--- src/rtl/fpu_pkg.sv ---
// Shared float32 field layout, constants and pipeline payloads for the FPU datapaths.
package fpu_pkg;

  localparam int unsigned EXP_W           = 8;
  localparam int unsigned MAN_W           = 23;
  localparam logic [7:0]  EXP_MAX         = 8'hFF;
  localparam int unsigned FAR_SHIFT_LIMIT = 26;

  typedef struct packed {
    logic             sign;
    logic [EXP_W-1:0] exp;
    logic [MAN_W-1:0] man;
  } float32_t;

  // Align-stage payload: bigger operand plus both possible views of the smaller one.
  typedef struct packed {
    logic             sign;         // sign of the bigger operand
    logic [EXP_W-1:0] exp;          // exponent of the bigger operand
    logic             close;        // effective subtract with d <= 1
    logic             eff_add;
    logic [MAN_W:0]   man_big;      // {1, m}
    logic [25:0]      far_small;    // smaller mantissa aligned to man_big with 2 extra bits
    logic             far_sticky;   // OR of everything shifted past far_small
    logic [MAN_W+1:0] close_small;  // smaller mantissa on the 25-bit close-path grid
  } s1_t;

  // Normalise-stage payload; exp is two's complement so underflow stays visible.
  typedef struct packed {
    logic             sign;
    logic [9:0]       exp;
    logic [MAN_W-1:0] man;
    logic             guard;
    logic             rest;         // round | sticky
    logic             zero;         // result is +0 (exact cancel or underflow)
  } s2_t;

endpackage

--- src/rtl/lzc.sv ---
// 25-bit leading-zero counter; an all-zero input returns 25.
module lzc (
  input  logic [24:0] data_i,
  output logic [4:0]  cnt_o
);

  // Scan upwards so the most significant set bit decides the count.
  always_comb begin
    cnt_o = 5'd25;
    for (int i = 0; i < 25; i++) begin
      if (data_i[i]) cnt_o = 5'(24 - i);
    end
  end

endmodule

--- src/rtl/fsub_pipe.sv ---
// Three-stage float32 subtractor (align, add/normalise, round) with valid/ready and a tag.
module fsub_pipe
  import fpu_pkg::*;
#(
  parameter int unsigned TAG_W = 5
) (
  input  logic             clk,
  input  logic             rst,
  input  logic             flush,
  input  logic             in_valid,
  output logic             in_ready,
  input  logic [31:0]      x,
  input  logic [31:0]      y,
  input  logic [TAG_W-1:0] in_tag,
  output logic             out_valid,
  input  logic             out_ready,
  output logic [31:0]      res,
  output logic [TAG_W-1:0] out_tag
);

  logic en, accept;
  logic v1_q, v2_q, v3_q;
  s1_t  s1_d, s1_q;
  s2_t  s2_d, s2_q;
  logic [TAG_W-1:0] tag1_q, tag2_q;
  logic [31:0] res_d;

  // No bubble collapsing: the whole pipe advances or holds as one.
  assign en        = ~v3_q | out_ready;
  assign in_ready  = en;
  assign accept    = in_valid & in_ready;
  assign out_valid = v3_q;

  // ---------------- Stage 1: swap, exponent difference, far-path alignment
  float32_t fx, fy;
  logic        b_sign, x_big;
  logic [7:0]  d;
  logic [23:0] big_man, small_man;
  logic [49:0] fld;

  assign fx = x;
  assign fy = y;

  // Operate on x + (-y); ties in exponent keep x as the bigger operand.
  always_comb begin
    b_sign    = ~fy.sign;
    x_big     = (fx.exp >= fy.exp);
    d         = x_big ? (fx.exp - fy.exp) : (fy.exp - fx.exp);
    big_man   = x_big ? {1'b1, fx.man} : {1'b1, fy.man};
    small_man = x_big ? {1'b1, fy.man} : {1'b1, fx.man};
    fld       = {small_man, 26'd0} >> d;
    s1_d         = '0;
    s1_d.sign    = x_big ? fx.sign : b_sign;
    s1_d.exp     = x_big ? fx.exp : fy.exp;
    s1_d.eff_add = (fx.sign == b_sign);
    s1_d.close   = ~s1_d.eff_add & (d <= 8'd1);
    s1_d.man_big = big_man;
    if (d < 8'(FAR_SHIFT_LIMIT)) begin
      s1_d.far_small  = fld[49:24];
      s1_d.far_sticky = |fld[23:0];
    end else begin
      s1_d.far_small  = '0;
      s1_d.far_sticky = 1'b1;
    end
    s1_d.close_small = d[0] ? {1'b0, small_man} : {small_man, 1'b0};
  end

  // ---------------- Stage 2: add/subtract and normalise
  logic [25:0] cdiff;
  logic [24:0] mag, norm;
  logic [4:0]  lz;
  logic [9:0]  e_close, e_far;
  logic [27:0] fa, fb, fsum;

  // Close-path magnitude; only d == 0 can go negative.
  always_comb begin
    cdiff = {1'b0, s1_q.man_big, 1'b0} - {1'b0, s1_q.close_small};
    mag   = cdiff[25] ? (25'd0 - cdiff[24:0]) : cdiff[24:0];
  end

  lzc u_lzc (
    .data_i (mag),
    .cnt_o  (lz)
  );

  // Pick close or far result and produce mantissa, guard and rest bits.
  always_comb begin
    norm    = mag << lz;
    e_close = {2'b00, s1_q.exp} - {5'd0, lz};
    fa      = {1'b0, s1_q.man_big, 3'b000};
    fb      = {1'b0, s1_q.far_small, s1_q.far_sticky};
    fsum    = s1_q.eff_add ? (fa + fb) : (fa - fb);
    e_far   = {2'b00, s1_q.exp};
    s2_d    = '0;
    if (s1_q.close) begin
      s2_d.sign  = cdiff[25] ? ~s1_q.sign : s1_q.sign;
      s2_d.exp   = e_close;
      s2_d.man   = norm[23:1];
      s2_d.guard = norm[0];
      s2_d.rest  = 1'b0;
      s2_d.zero  = ~norm[24] | e_close[9] | (e_close == 10'd0);
    end else begin
      s2_d.sign = s1_q.sign;
      if (fsum[27]) begin
        e_far      = e_far + 10'd1;
        s2_d.man   = fsum[26:4];
        s2_d.guard = fsum[3];
        s2_d.rest  = |fsum[2:0];
      end else if (fsum[26]) begin
        s2_d.man   = fsum[25:3];
        s2_d.guard = fsum[2];
        s2_d.rest  = |fsum[1:0];
      end else begin
        // Far subtract with d >= 2 loses at most one leading bit.
        e_far      = e_far - 10'd1;
        s2_d.man   = fsum[24:2];
        s2_d.guard = fsum[1];
        s2_d.rest  = fsum[0];
      end
      s2_d.exp  = e_far;
      s2_d.zero = e_far[9] | (e_far == 10'd0);
    end
  end

  // ---------------- Stage 3: round to nearest even, overflow to inf
  logic        rup;
  logic [23:0] m24;
  logic [9:0]  e3;

  // Mantissa carry-out bumps the exponent and leaves the fraction at zero.
  always_comb begin
    rup = s2_q.guard & (s2_q.rest | s2_q.man[0]);
    m24 = {1'b0, s2_q.man} + {23'd0, rup};
    e3  = s2_q.exp + {9'd0, m24[23]};
    if (s2_q.zero) begin
      res_d = 32'd0;
    end else if (~e3[9] & (e3 > 10'd254)) begin
      res_d = {s2_q.sign, EXP_MAX, 23'd0};
    end else begin
      res_d = {s2_q.sign, e3[7:0], m24[22:0]};
    end
  end

  // Valid bits: flush beats advance; reset clears them asynchronously.
  always_ff @(posedge clk or posedge rst) begin
    if (rst) begin
      v1_q <= 1'b0;
      v2_q <= 1'b0;
      v3_q <= 1'b0;
    end else if (flush) begin
      v1_q <= 1'b0;
      v2_q <= 1'b0;
      v3_q <= 1'b0;
    end else if (en) begin
      v1_q <= accept;
      v2_q <= v1_q;
      v3_q <= v2_q;
    end
  end

  // Payload registers move with the pipe and hold during a stall.
  always_ff @(posedge clk or posedge rst) begin
    if (rst) begin
      s1_q    <= '0;
      s2_q    <= '0;
      tag1_q  <= '0;
      tag2_q  <= '0;
      res     <= '0;
      out_tag <= '0;
    end else if (en) begin
      s1_q    <= s1_d;
      s2_q    <= s2_d;
      tag1_q  <= in_tag;
      tag2_q  <= tag1_q;
      res     <= res_d;
      out_tag <= tag2_q;
    end
  end

endmodule
--- config.mk ---
export PLATFORM = asap7
export DESIGN_NAME = fsub_pipe
export DESIGN_NICKNAME = d
export VERILOG_FILES = /design/src/rtl/fpu_pkg.sv /design/src/rtl/lzc.sv /design/src/rtl/fsub_pipe.sv
export SDC_FILE = /design/constraint.sdc
export NUM_CORES = 1
export LEC_CHECK = 0
export BUFFER_PORTS_ARGS = -buffer_cell BUFx2_ASAP7_75t_R
export CAP_MARGIN = 20
export CORE_MARGIN = 1.2
export CORE_UTILIZATION = 65
export CORNER = WC
export CTS_BUF_LIST = BUFx8_ASAP7_75t_R
export DETAILED_ROUTE_END_ITERATION = 10
export HOLD_SLACK_MARGIN = 3.0
export MAX_ROUTING_LAYER = M5
export PLACE_DENSITY_LB_ADDON = 0.15
export SYNTH_ARGS = -nofsm -noshare
export SYNTH_HDL_FRONTEND = slang
export SYNTH_SLANG_ARGS = --single-unit
--- constraint.sdc ---
# times in ps, capacitances in fF
create_clock -name clk -period 3490 [get_ports clk]
set_clock_uncertainty 10 [all_clocks]
set_input_delay 698 -clock clk [delete_from_list [all_inputs] [get_ports clk]]
set_output_delay 698 -clock clk [all_outputs]
set_load 3 [all_outputs]
==> results.json, run 1 <==
{
  "chipHeight_um": 23.4,
  "ant_nets": 0,
  "whs_endpoint": "tag2_q[3]",
  "r2r-end": "s2_q[0]",
  "firstDrtPassIters": 4,
  "hp-start": "tag1_q[3]",
  "gr-usage-all-layers_pct": 18.2,
  "maxSlewHeadroom_pct": 6.19,
  "cts_tree": "built",
  "leakage_uw": 3.02,
  "critPathMaxFanout": 32,
  "io_buffers": 112,
  "n_antenna_cell": 0,
  "overflow": 0,
  "cts.sinks": 174,
  "grt_pass1_vias": 20000,
  "drive_gt1_share_pct": 38.4,
  "hold_class": "reg2reg",
  "crit_required_ps": 2782,
  "post_cts_resized": 0,
  "synth_compound_area_share_pct": 32.7,
  "fin_setup_tns_ps": 0,
  "hold_violations": 0,
  "power.density_nw_per_um2": 1290,
  "synth-xor-area-share_pct": 9.25,
  "wl_per_cell_um": 2.40,
  "clkTransAtPathRegs_ps": 30,
  "cp-start-kind": "input port",
  "vias": 22400,
  "synth_comb_area_leader": "compound AO/OA/AOI/OAI gates",
  "num_rows": 77,
  "reg2reg_depth": 21,
  "synthCells": 2398,
  "drc": 0,
  "rrSetupSlack_ps": 1849,
  "synthDistinctLibCells": 43,
  "whs_path_depth": 1,
  "dp.cells": 2686,
  "fmax_ghz": 0.580,
  "clk_latency_ps": 98,
  "numCtsBuffers": 17,
  "ys_ff_latch": 174,
  "stdcell_count": 2718,
  "status": "finished clean",
  "fp.dieW_um": 23.4,
  "max_slew.worst_pin.slew_ps": 300,
  "fin_crit_ps": 1724,
  "synth_area_per_cell_um2": 0.120,
  "clk_path_buf_depth": 2,
  "fin_crit_sh_pct": 49.4,
  "post-route-worst-setup-slack_ps": 1766,
  "viasPerCell": 8.25,
  "core_um2": 437,
  "ys_seq_area_share_pct": 22.9,
  "start_util_pct": 65.9,
  "pre_cts_slack_ps": 1683,
  "grt_pass1_wl_um": 10300,
  "cts_htree_levels": 4,
  "dp.final_hpwl_um": 5300,
  "cts_hold_buf": 0,
  "synthFlopType": "DFFASRHQNx1",
  "final_cell_mix": "335 x AO21x1, 272 x AND2x2, 174 x DFFASRHQNx1, 174 x TIEHIx1, 172 x INVx1",
  "grt_max_degree": 92,
  "drtIter0Drc": 721,
  "post-cts-setup-buffer-count": 0,
  "syn_area_um2": 288,
  "r2r_start": "s1_q[0]",
  "final_common_cell": "AO21x1",
  "finalSetupViolCount": 0,
  "final_core_utilization_pct": 69.3,
  "crit_type": "in2out",
  "rsz0062_at_grt": "no",
  "io_pins": 113,
  "cts_root_buf": "BUFx8",
  "cap_violations": 0,
  "async_flop_share_pct": 100,
  "synth_warnings": 1,
  "cp-end-kind": "primary output",
  "gp_congestion": 0.752,
  "cp.arrival_ps": 1016,
  "peakVddDrop_v": 0.000886,
  "critPathLaunch": "out_ready",
  "fin_nets": 2629,
  "synthAdderAreaFrac_pct": 2.52,
  "area_delta_synth_final_pct": 5.09,
  "finalWirelength_um": 6520,
  "synthSimpleGateAreaFrac_pct": 25.6,
  "die_area_um2": 550,
  "drv_slew": 0
}
synth_stat cells, types with 3 or more instances:
library cell / number / share of area [%]
OA22x2: 6 / 0.30
OA21x2: 123 / 4.4
NOR2x1: 85 / 2.6
OAI22x1: 19 / 0.96
NAND2x1: 147 / 4.5
AOI22x1: 7 / 0.35
OAI21x1: 59 / 2.4
AO31x2: 3 / 0.24
DFFASRHQNx1: 174 / 23
OR3x1: 83 / 2.5
AO221x1: 29 / 1.5
OR4x1: 25 / 0.89
AND4x1: 24 / 0.85
AOI221x1: 4 / 0.28
AO22x1: 28 / 1.3
BUFx3: 7 / 0.21
NOR3x1: 10 / 0.56
OA31x2: 9 / 0.68
NAND3x1: 11 / 0.61
AOI211x1: 20 / 1.2
FAx1: 4 / 0.28
OR5x1: 14 / 0.57
BUFx2: 164 / 4.2
AOI21x1: 54 / 2.2
AND5x1: 6 / 0.24
INVx1: 172 / 2.6
OR2x2: 64 / 1.9
XOR2x2: 43 / 2.4
XNOR2x2: 122 / 6.8
OA222x2: 6 / 0.36
AO211x2: 11 / 0.89
AND2x2: 272 / 8.3
AO21x1: 336 / 10
AO32x1: 25 / 1.0
AND3x1: 70 / 2.1
MAJx2: 49 / 2.2
OA211x2: 106 / 4.3
how the worst max path moves through the flow:
stage / to / slack [ps] / cells after the start
finish: in_ready / 1766 / 4
global route: fb[0] / 1737 / 20
CTS: in_ready / 1766 / 4
detailed placement: fb[0] / 1683 / 20
global placement: fb[0] / 1700 / 20
floorplan: in_ready / 1747 / 6
where the power goes:
group | switching, uW | internal (uW) | total, uW
logic | 139 | 145 | 287
registers | 13.5 | 56.0 | 69.8
clock network | 17.5 | 16.5 | 34.1
total | 170 | 218 | 391
per-layer routing:
metal  GRT usage, %  vias to the layer above  wire length, um
M4             2.64                      159              691
M2             31.7                    12200             2230
M3             30.1                     1483             3400
M1                -                     8567                -
M7                -                        -                0
M5             3.31                        0              209
M6                -                        0                0
cell type report:
| cell class | count | area [um^2] |
|---|---|---|
| Fill cell | 2410 | 134 |
| Multi-Input combinational cell | 1879 | 202 |
| Clock buffer | 20 | 3.50 |
| Tap cell | 154 | 4.49 |
| Sequential cell | 174 | 66.0 |
| Timing Repair Buffer | 132 | 9.90 |
| Tie cell | 174 | 7.61 |
| Inverter | 173 | 7.67 |
| Clock inverter | 12 | 1.68 |
flip-flops by register name, indices dropped and copies added, names as in the netlist, 5 cells and up:
signal   cells
s2_q        37
s1_q        36
res         32
fb          27
fa          24
out_tag      5
tag1_q       5
tag2_q       5
stage by stage:
step	hold WS (ps)	total power, uW	area (um^2)
after floorplan	67.5	326	296
after global placement	70.6	351	297
after detailed placement	72.0	355	297
after CTS	68.8	388	303
after global routing	70.1	405	303
final	68.4	391	303
logic make-up (layout without fill, tap and decap cells):
logic type      after synthesis  count (layout)
other cells                   1             174
compound gates              849             849
fa+ha+maj                    53              53
buf+inv                     344             337
simple gates                811             811
flops                       174             174
xor+xnor                    166             166
worst max-delay path, cell delays in order:
cell and delay, ps:
BUFx2 49, NOR2x1 103, INVx4 95, BUFx2 65
No activity file was read; power rests on OpenSTA's default activity.
==> run 2: changes to the inputs <==
CORE_UTILIZATION = 58   (was 65)
clock period = 1450 ps   (was 3490 ps; I/O delays follow)
==> run 2 against run 1 <==
Non-clock buffer count is 14 higher. Power rose by 140%. Largest cell class unchanged. Global-route usage is 1.2 points lower. Largest power group unchanged. Highest routed layer unchanged. Combinational power up 140%.
==> results.json, run 2 (synthesis gave the netlist of run 1 again) <==
{
  "n_antenna_cell": 0,
  "vias": 22400,
  "io_pins": 113,
  "io_buffers": 112,
  "switchingPower_uw": 417,
  "peakVddDrop_v": 0.00197,
  "p_int_uw": 525,
  "drc": 0,
  "maxSlewHeadroom_pct": 26.0,
  "p_seq_share_pct": 17.7,
  "start_util_pct": 59.3,
  "placed_cell_area_um2": 299,
  "clkTransAtPathRegs_ps": 30,
  "ant_nets": 0,
  "finalWirelength_um": 6730,
  "fin_crit_ps": 1393,
  "cp-end-kind": "flip-flop",
  "drive_gt1_share_pct": 38.8,
  "final_common_cell": "AO21x1",
  "clk_path_buf_depth": 2,
  "p_clk_share_pct": 8.9,
  "final_cell_mix": "335 x AO21x1, 272 x AND2x2, 174 x DFFASRHQNx1, 174 x TIEHIx1, 171 x INVx1",
  "die_area_um2": 609,
  "cap_violations": 0,
  "post-cts-setup-buffer-count": 0,
  "status": "finished clean",
  "dp.final_hpwl_um": 5500,
  "largest_register_ffs": 37,
  "gr-usage-all-layers_pct": 17.0,
  "dp.cells": 2708,
  "fp.dieW_um": 24.7,
  "cts_tree": "built",
  "crit_type": "reg2reg",
  "chipHeight_um": 24.7,
  "reg_top3": "s2_q: 37 flops, s1_q: 36 flops, res: 32 flops",
  "critPathMaxFanout": 28,
  "viasPerCell": 8.18,
  "fin_setup_tns_ps": 0,
  "gp_congestion": 0.717,
  "hold_class": "reg2reg",
  "combPwrFrac_pct": 73.3,
  "drtIter0Drc": 679,
  "power.density_nw_per_um2": 3100,
  "finalSetupViolCount": 0,
  "fin_crit_sh_pct": 96.0,
  "netSwitchingFraction_pct": 44.1,
  "largest_register": "s2_q",
  "cts_htree_levels": 4,
  "cts_root_buf": "BUFx8",
  "post_cts_resized": 0,
  "cts_hold_buf": 0,
  "overflow": 0,
  "drv_slew": 0,
  "leakage_uw": 3.04,
  "fin_nets": 2643,
  "numCtsBuffers": 17,
  "hold_violations": 0,
  "fin_area_um2": 305,
  "cts.sinks": 174,
  "grt_pass1_wl_um": 10400,
  "num_rows": 81,
  "area_delta_synth_final_pct": 5.74,
  "power.total_uw": 945,
  "rsz0062_at_grt": "no",
  "clk_latency_ps": 102,
  "core_um2": 485,
  "grt_pass1_vias": 19900,
  "max_slew.worst_pin.slew_ps": 237,
  "stdcell_count": 2740,
  "fmax_ghz": 0.718,
  "firstDrtPassIters": 5,
  "cp-start-kind": "flip-flop",
  "grt_max_degree": 89,
  "wl_per_cell_um": 2.46,
  "crit_required_ps": 1509,
  "cp.arrival_ps": 1452
}
## run 2: changes by cell type in the layout (fill, tap and decap cells not counted), moves of 2 or more
cell   delta
INVx4     +2
INVx3     -2
BUFx5     +2
INVx5     +2
INVx2     -2
BUFx2    +11
BUFx8     -2
## run 2: power by group through the flow
stage / registers [uW] / clock network [uW] / logic, uW
after floorplan: 160 / 0 / 620
after global placement: 169 / 0 / 680
after detailed placement: 170 / 0 / 686
after CTS: 167 / 85.2 / 686
after global routing: 169 / 89.1 / 719
final: 167 / 84.4 / 693
## run 2: final cells by class
type                       count  area [um^2]
tie                          174         7.61
clock buffer                  18         3.15
timing repair buffer         146         11.0
inverter                     173         7.67
clock inverter                14         2.54
multi-input combinational   1879          202
tap                          162         4.72
sequential                   174         66.0
fill                        2729          181
## run 2: worst max-delay path, cell delays in order, from the launching register on
cell         delay [ps]
DFFASRHQNx1          95
INVx2                26
FAx1                 65
NOR2x1               39
AO221x1              60
AO21x1               45
AOI221x1             43
XNOR2x2              69
OR5x1                76
OR5x1               107
OR5x1               102
OA31x2               55
OR4x1                59
OA211x2              61
AO221x1              52
BUFx2                63
NAND2x1              40
BUFx3                70
AO211x2              64
OA31x2               45
AND2x2               31
AO21x1               23
OA222x2              48
## run 2: final timing paths
path	from	end	slack, ps	cells after the start
max in group asynchronous	rst	fa[3]	979	3
worst max-delay path	fa[3]	s2_q[17]	57	22
worst max register to register	fa[3]	s2_q[17]	57	22
worst min-delay path	res[20]	res[20]	72	1
min in group asynchronous	rst	res[31]	208	2
worst min register to register	res[20]	res[20]	72	1
## run 2: metrics by stage
stage                     utilization [%]  setup slack, ps  hold slack (ps)
after detailed placement             61.6             72.9             72.4
after global routing                 62.7             7.85             74.8
after CTS                            62.7             62.6             72.0
after global placement               61.6             84.2             72.4
after floorplan                         -             17.8             67.5
final                                62.7             57.3             71.7
## run 2: routing by layer
layer / vias to the layer above / GRT usage, % / wire (um)
M5: 0 / 3.20 / 195
M7: - / - / 0
M3: 1352 / 28.2 / 3500
M1: 8595 / - / -
M6: 0 / - / 0
M4: 154 / 2.97 / 675
M2: 12300 / 29.0 / 2360
==> run 3: changes to the inputs <==
ABC_AREA = 1   (was not set)
MAX_ROUTING_LAYER = not set   (was M5)
==> run 3 against run 2 <==
Synthesized cell count up 8.2%. Register-to-register slack better by 35 ps. Die area up 1.4%. Clock power up 2.6%. Combinational power down 4.5%. Via count down 1.3%. First-iteration DRC count down 24%. Area after synthesis up 1.5%. Largest cell class unchanged. Largest power group unchanged. Cell area up 1.5%.
==> results.json, run 3 <==
{
  "ys_seq_area_share_pct": 22.6,
  "synthCells": 2595,
  "synth_warnings": 1,
  "cp-start-kind": "flip-flop",
  "fp.dieW_um": 24.9,
  "yosys.area.top_type_share_pct": 22.6,
  "cp.arrival_ps": 1418,
  "synthFlopType": "DFFASRHQNx1",
  "whs_ps": 74.2,
  "top_layer_used": "M6",
  "cts_hold_buf": 0,
  "cap_violations": 0,
  "grt_pass1_wl_um": 10600,
  "ys_ff_latch": 174,
  "final_common_cell": "INVx1",
  "cts_htree_levels": 4,
  "cp-end-kind": "flip-flop",
  "gr-usage-all-layers_pct": 13.6,
  "io_pins": 113,
  "reg_top3": "s2_q: 37 flops, s1_q: 36 flops, res: 32 flops",
  "clk_path_buf_depth": 2,
  "drv_slew": 0,
  "crit_required_ps": 1510,
  "grt_pass1_vias": 19800,
  "finalWirelength_um": 6900,
  "max_slew.worst_pin.slew_ps": 274,
  "drtIter0Drc": 516,
  "critPathMaxFanout": 41,
  "overflow": 0,
  "synth_commonest_cells": "370 x INVx1, 329 x NOR2x1, 283 x AO21x1",
  "peakVddDrop_v": 0.00185,
  "post-route-worst-setup-slack_ps": 92.1,
  "crit_type": "reg2reg",
  "dp.final_hpwl_um": 5770,
  "clk_latency_ps": 104,
  "synth_most_common_cell": "INVx1",
  "finalSetupViolCount": 0,
  "dp.cells": 2928,
  "grt_max_degree": 70,
  "synth_area_per_cell_um2": 0.113,
  "fmax_ghz": 0.736,
  "synth_area_leaders": "DFFASRHQNx1 23%, NOR2x1 9.8%, OAI21x1 8.8%, AO21x1 8.5%, NAND2x1 7.5%",
  "start_util_pct": 58.9,
  "largest_register": "s2_q",
  "fin_crit_sh_pct": 93.6,
  "cts_root_buf": "BUFx8",
  "clkTransAtPathRegs_ps": 30,
  "drive_gt1_share_pct": 23.7,
  "status": "finished clean",
  "async_flop_share_pct": 100,
  "m4_length_um": 690,
  "final_cell_mix": "367 x INVx1, 329 x NOR2x1, 283 x AO21x1",
  "hold_class": "reg2reg",
  "synthDistinctLibCells": 52,
  "fin_nets": 2861,
  "viasPerCell": 7.48,
  "cp_slowest_stage_delay_ps": 167,
  "post-cts-setup-buffer-count": 0,
  "yosysTopAreaCell": "DFFASRHQNx1",
  "fill_cells": 2851,
  "area_delta_synth_final_pct": 5.71,
  "gp_congestion": 0.629,
  "pre_cts_slack_ps": 78.8,
  "core_um2": 496,
  "n_antenna_cell": 0,
  "wl_per_cell_um": 2.33,
  "cpMostUsedCell": "NAND2x1",
  "post_cts_resized": 0,
  "die_area_um2": 618,
  "num_rows": 82,
  "fin_setup_tns_ps": 0,
  "cp_slowest_cell": "DFFASRHQNx1",
  "path_buf_inv": 6,
  "syn_area_um2": 292,
  "fin_crit_ps": 1358,
  "cts.sinks": 174,
  "largest_register_ffs": 37,
  "firstDrtPassIters": 4,
  "stdcell_count": 2960,
  "wl_m3_um": 3660,
  "rrSetupSlack_ps": 92,
  "chipHeight_um": 24.9,
  "leakage_uw": 3.00,
  "power.density_nw_per_um2": 2940,
  "io_buffers": 112,
  "ant_nets": 0,
  "maxSlewHeadroom_pct": 14.5,
  "rsz0062_at_grt": "no",
  "cts_tree": "built",
  "hold_violations": 0,
  "numCtsBuffers": 17,
  "m2_length_um": 2420,
  "crit_family": "simple AND/OR/NAND/NOR gates",
  "drc": 0,
  "vias": 22100
}
run 3: through the flow:
step / instance area [um^2] / util, % / power [uW]
floorplan: 300 / - / 744
global placement: 304 / 61.2 / 814
detailed placement: 304 / 61.2 / 821
CTS: 309 / 62.3 / 907
global route: 309 / 62.3 / 945
finish: 309 / 62.3 / 908
run 3: layout make-up:
type	instances	area, um^2	share of cell area (%)
Multi-Input combinational cell	1880	197	63.6
Sequential cell	174	66.0	21.3
Inverter	384	17.3	5.60
Timing Repair Buffer	152	11.4	3.68
Tie cell	174	7.61	2.46
Tap cell	164	4.78	1.55
Clock buffer	17	2.97	0.962
Clock inverter	15	2.41	0.778
run 3: worst paths after layout:
| check | start | to | cells past startpoint |
|---|---|---|---|
| setup / recovery | fa[3] | s2_q[23] | 32 |
| hold / removal | tag2_q[3] | tag2_q[3] | 1 |
| setup reg to reg | fa[3] | s2_q[23] | 32 |
| hold reg to reg | tag2_q[3] | tag2_q[3] | 1 |
| max in group asynchronous | rst | s1_q[80] | 3 |
| min in group asynchronous | rst | out_tag[2] | 2 |
run 3: cell families (layout without fill, tap and decap cells):
logic type | count (synthesis) | after routing | share of synthesized area, %
AO/OA/AOI/OAI | 829 | 829 | 30.4
XOR/XNOR | 115 | 115 | 6.31
adder cells (fa/ha/maj) | 23 | 23 | 1.13
buffers and inverters | 540 | 568 | 10.2
flip-flops | 174 | 174 | 22.6
other | 1 | 174 | 0.0150
AND/OR/NAND/NOR | 913 | 913 | 29.4
run 3: layer usage:
metal | global-route usage, % | vias to the layer above
M7 | 0 | -
M6 | 0 | 0
M5 | 2.65 | 4
M4 | 3.11 | 110
M3 | 29.9 | 1203
M2 | 30.1 | 12200
M1 | - | 8599
run 3: report_power, final:
group	internal [uW]	leakage (uW)	switching, uW	total, uW
sequential	136	0.423	23.2	159
combinational	268	2.49	392	662
clock	37.4	0.0878	49.2	86.6
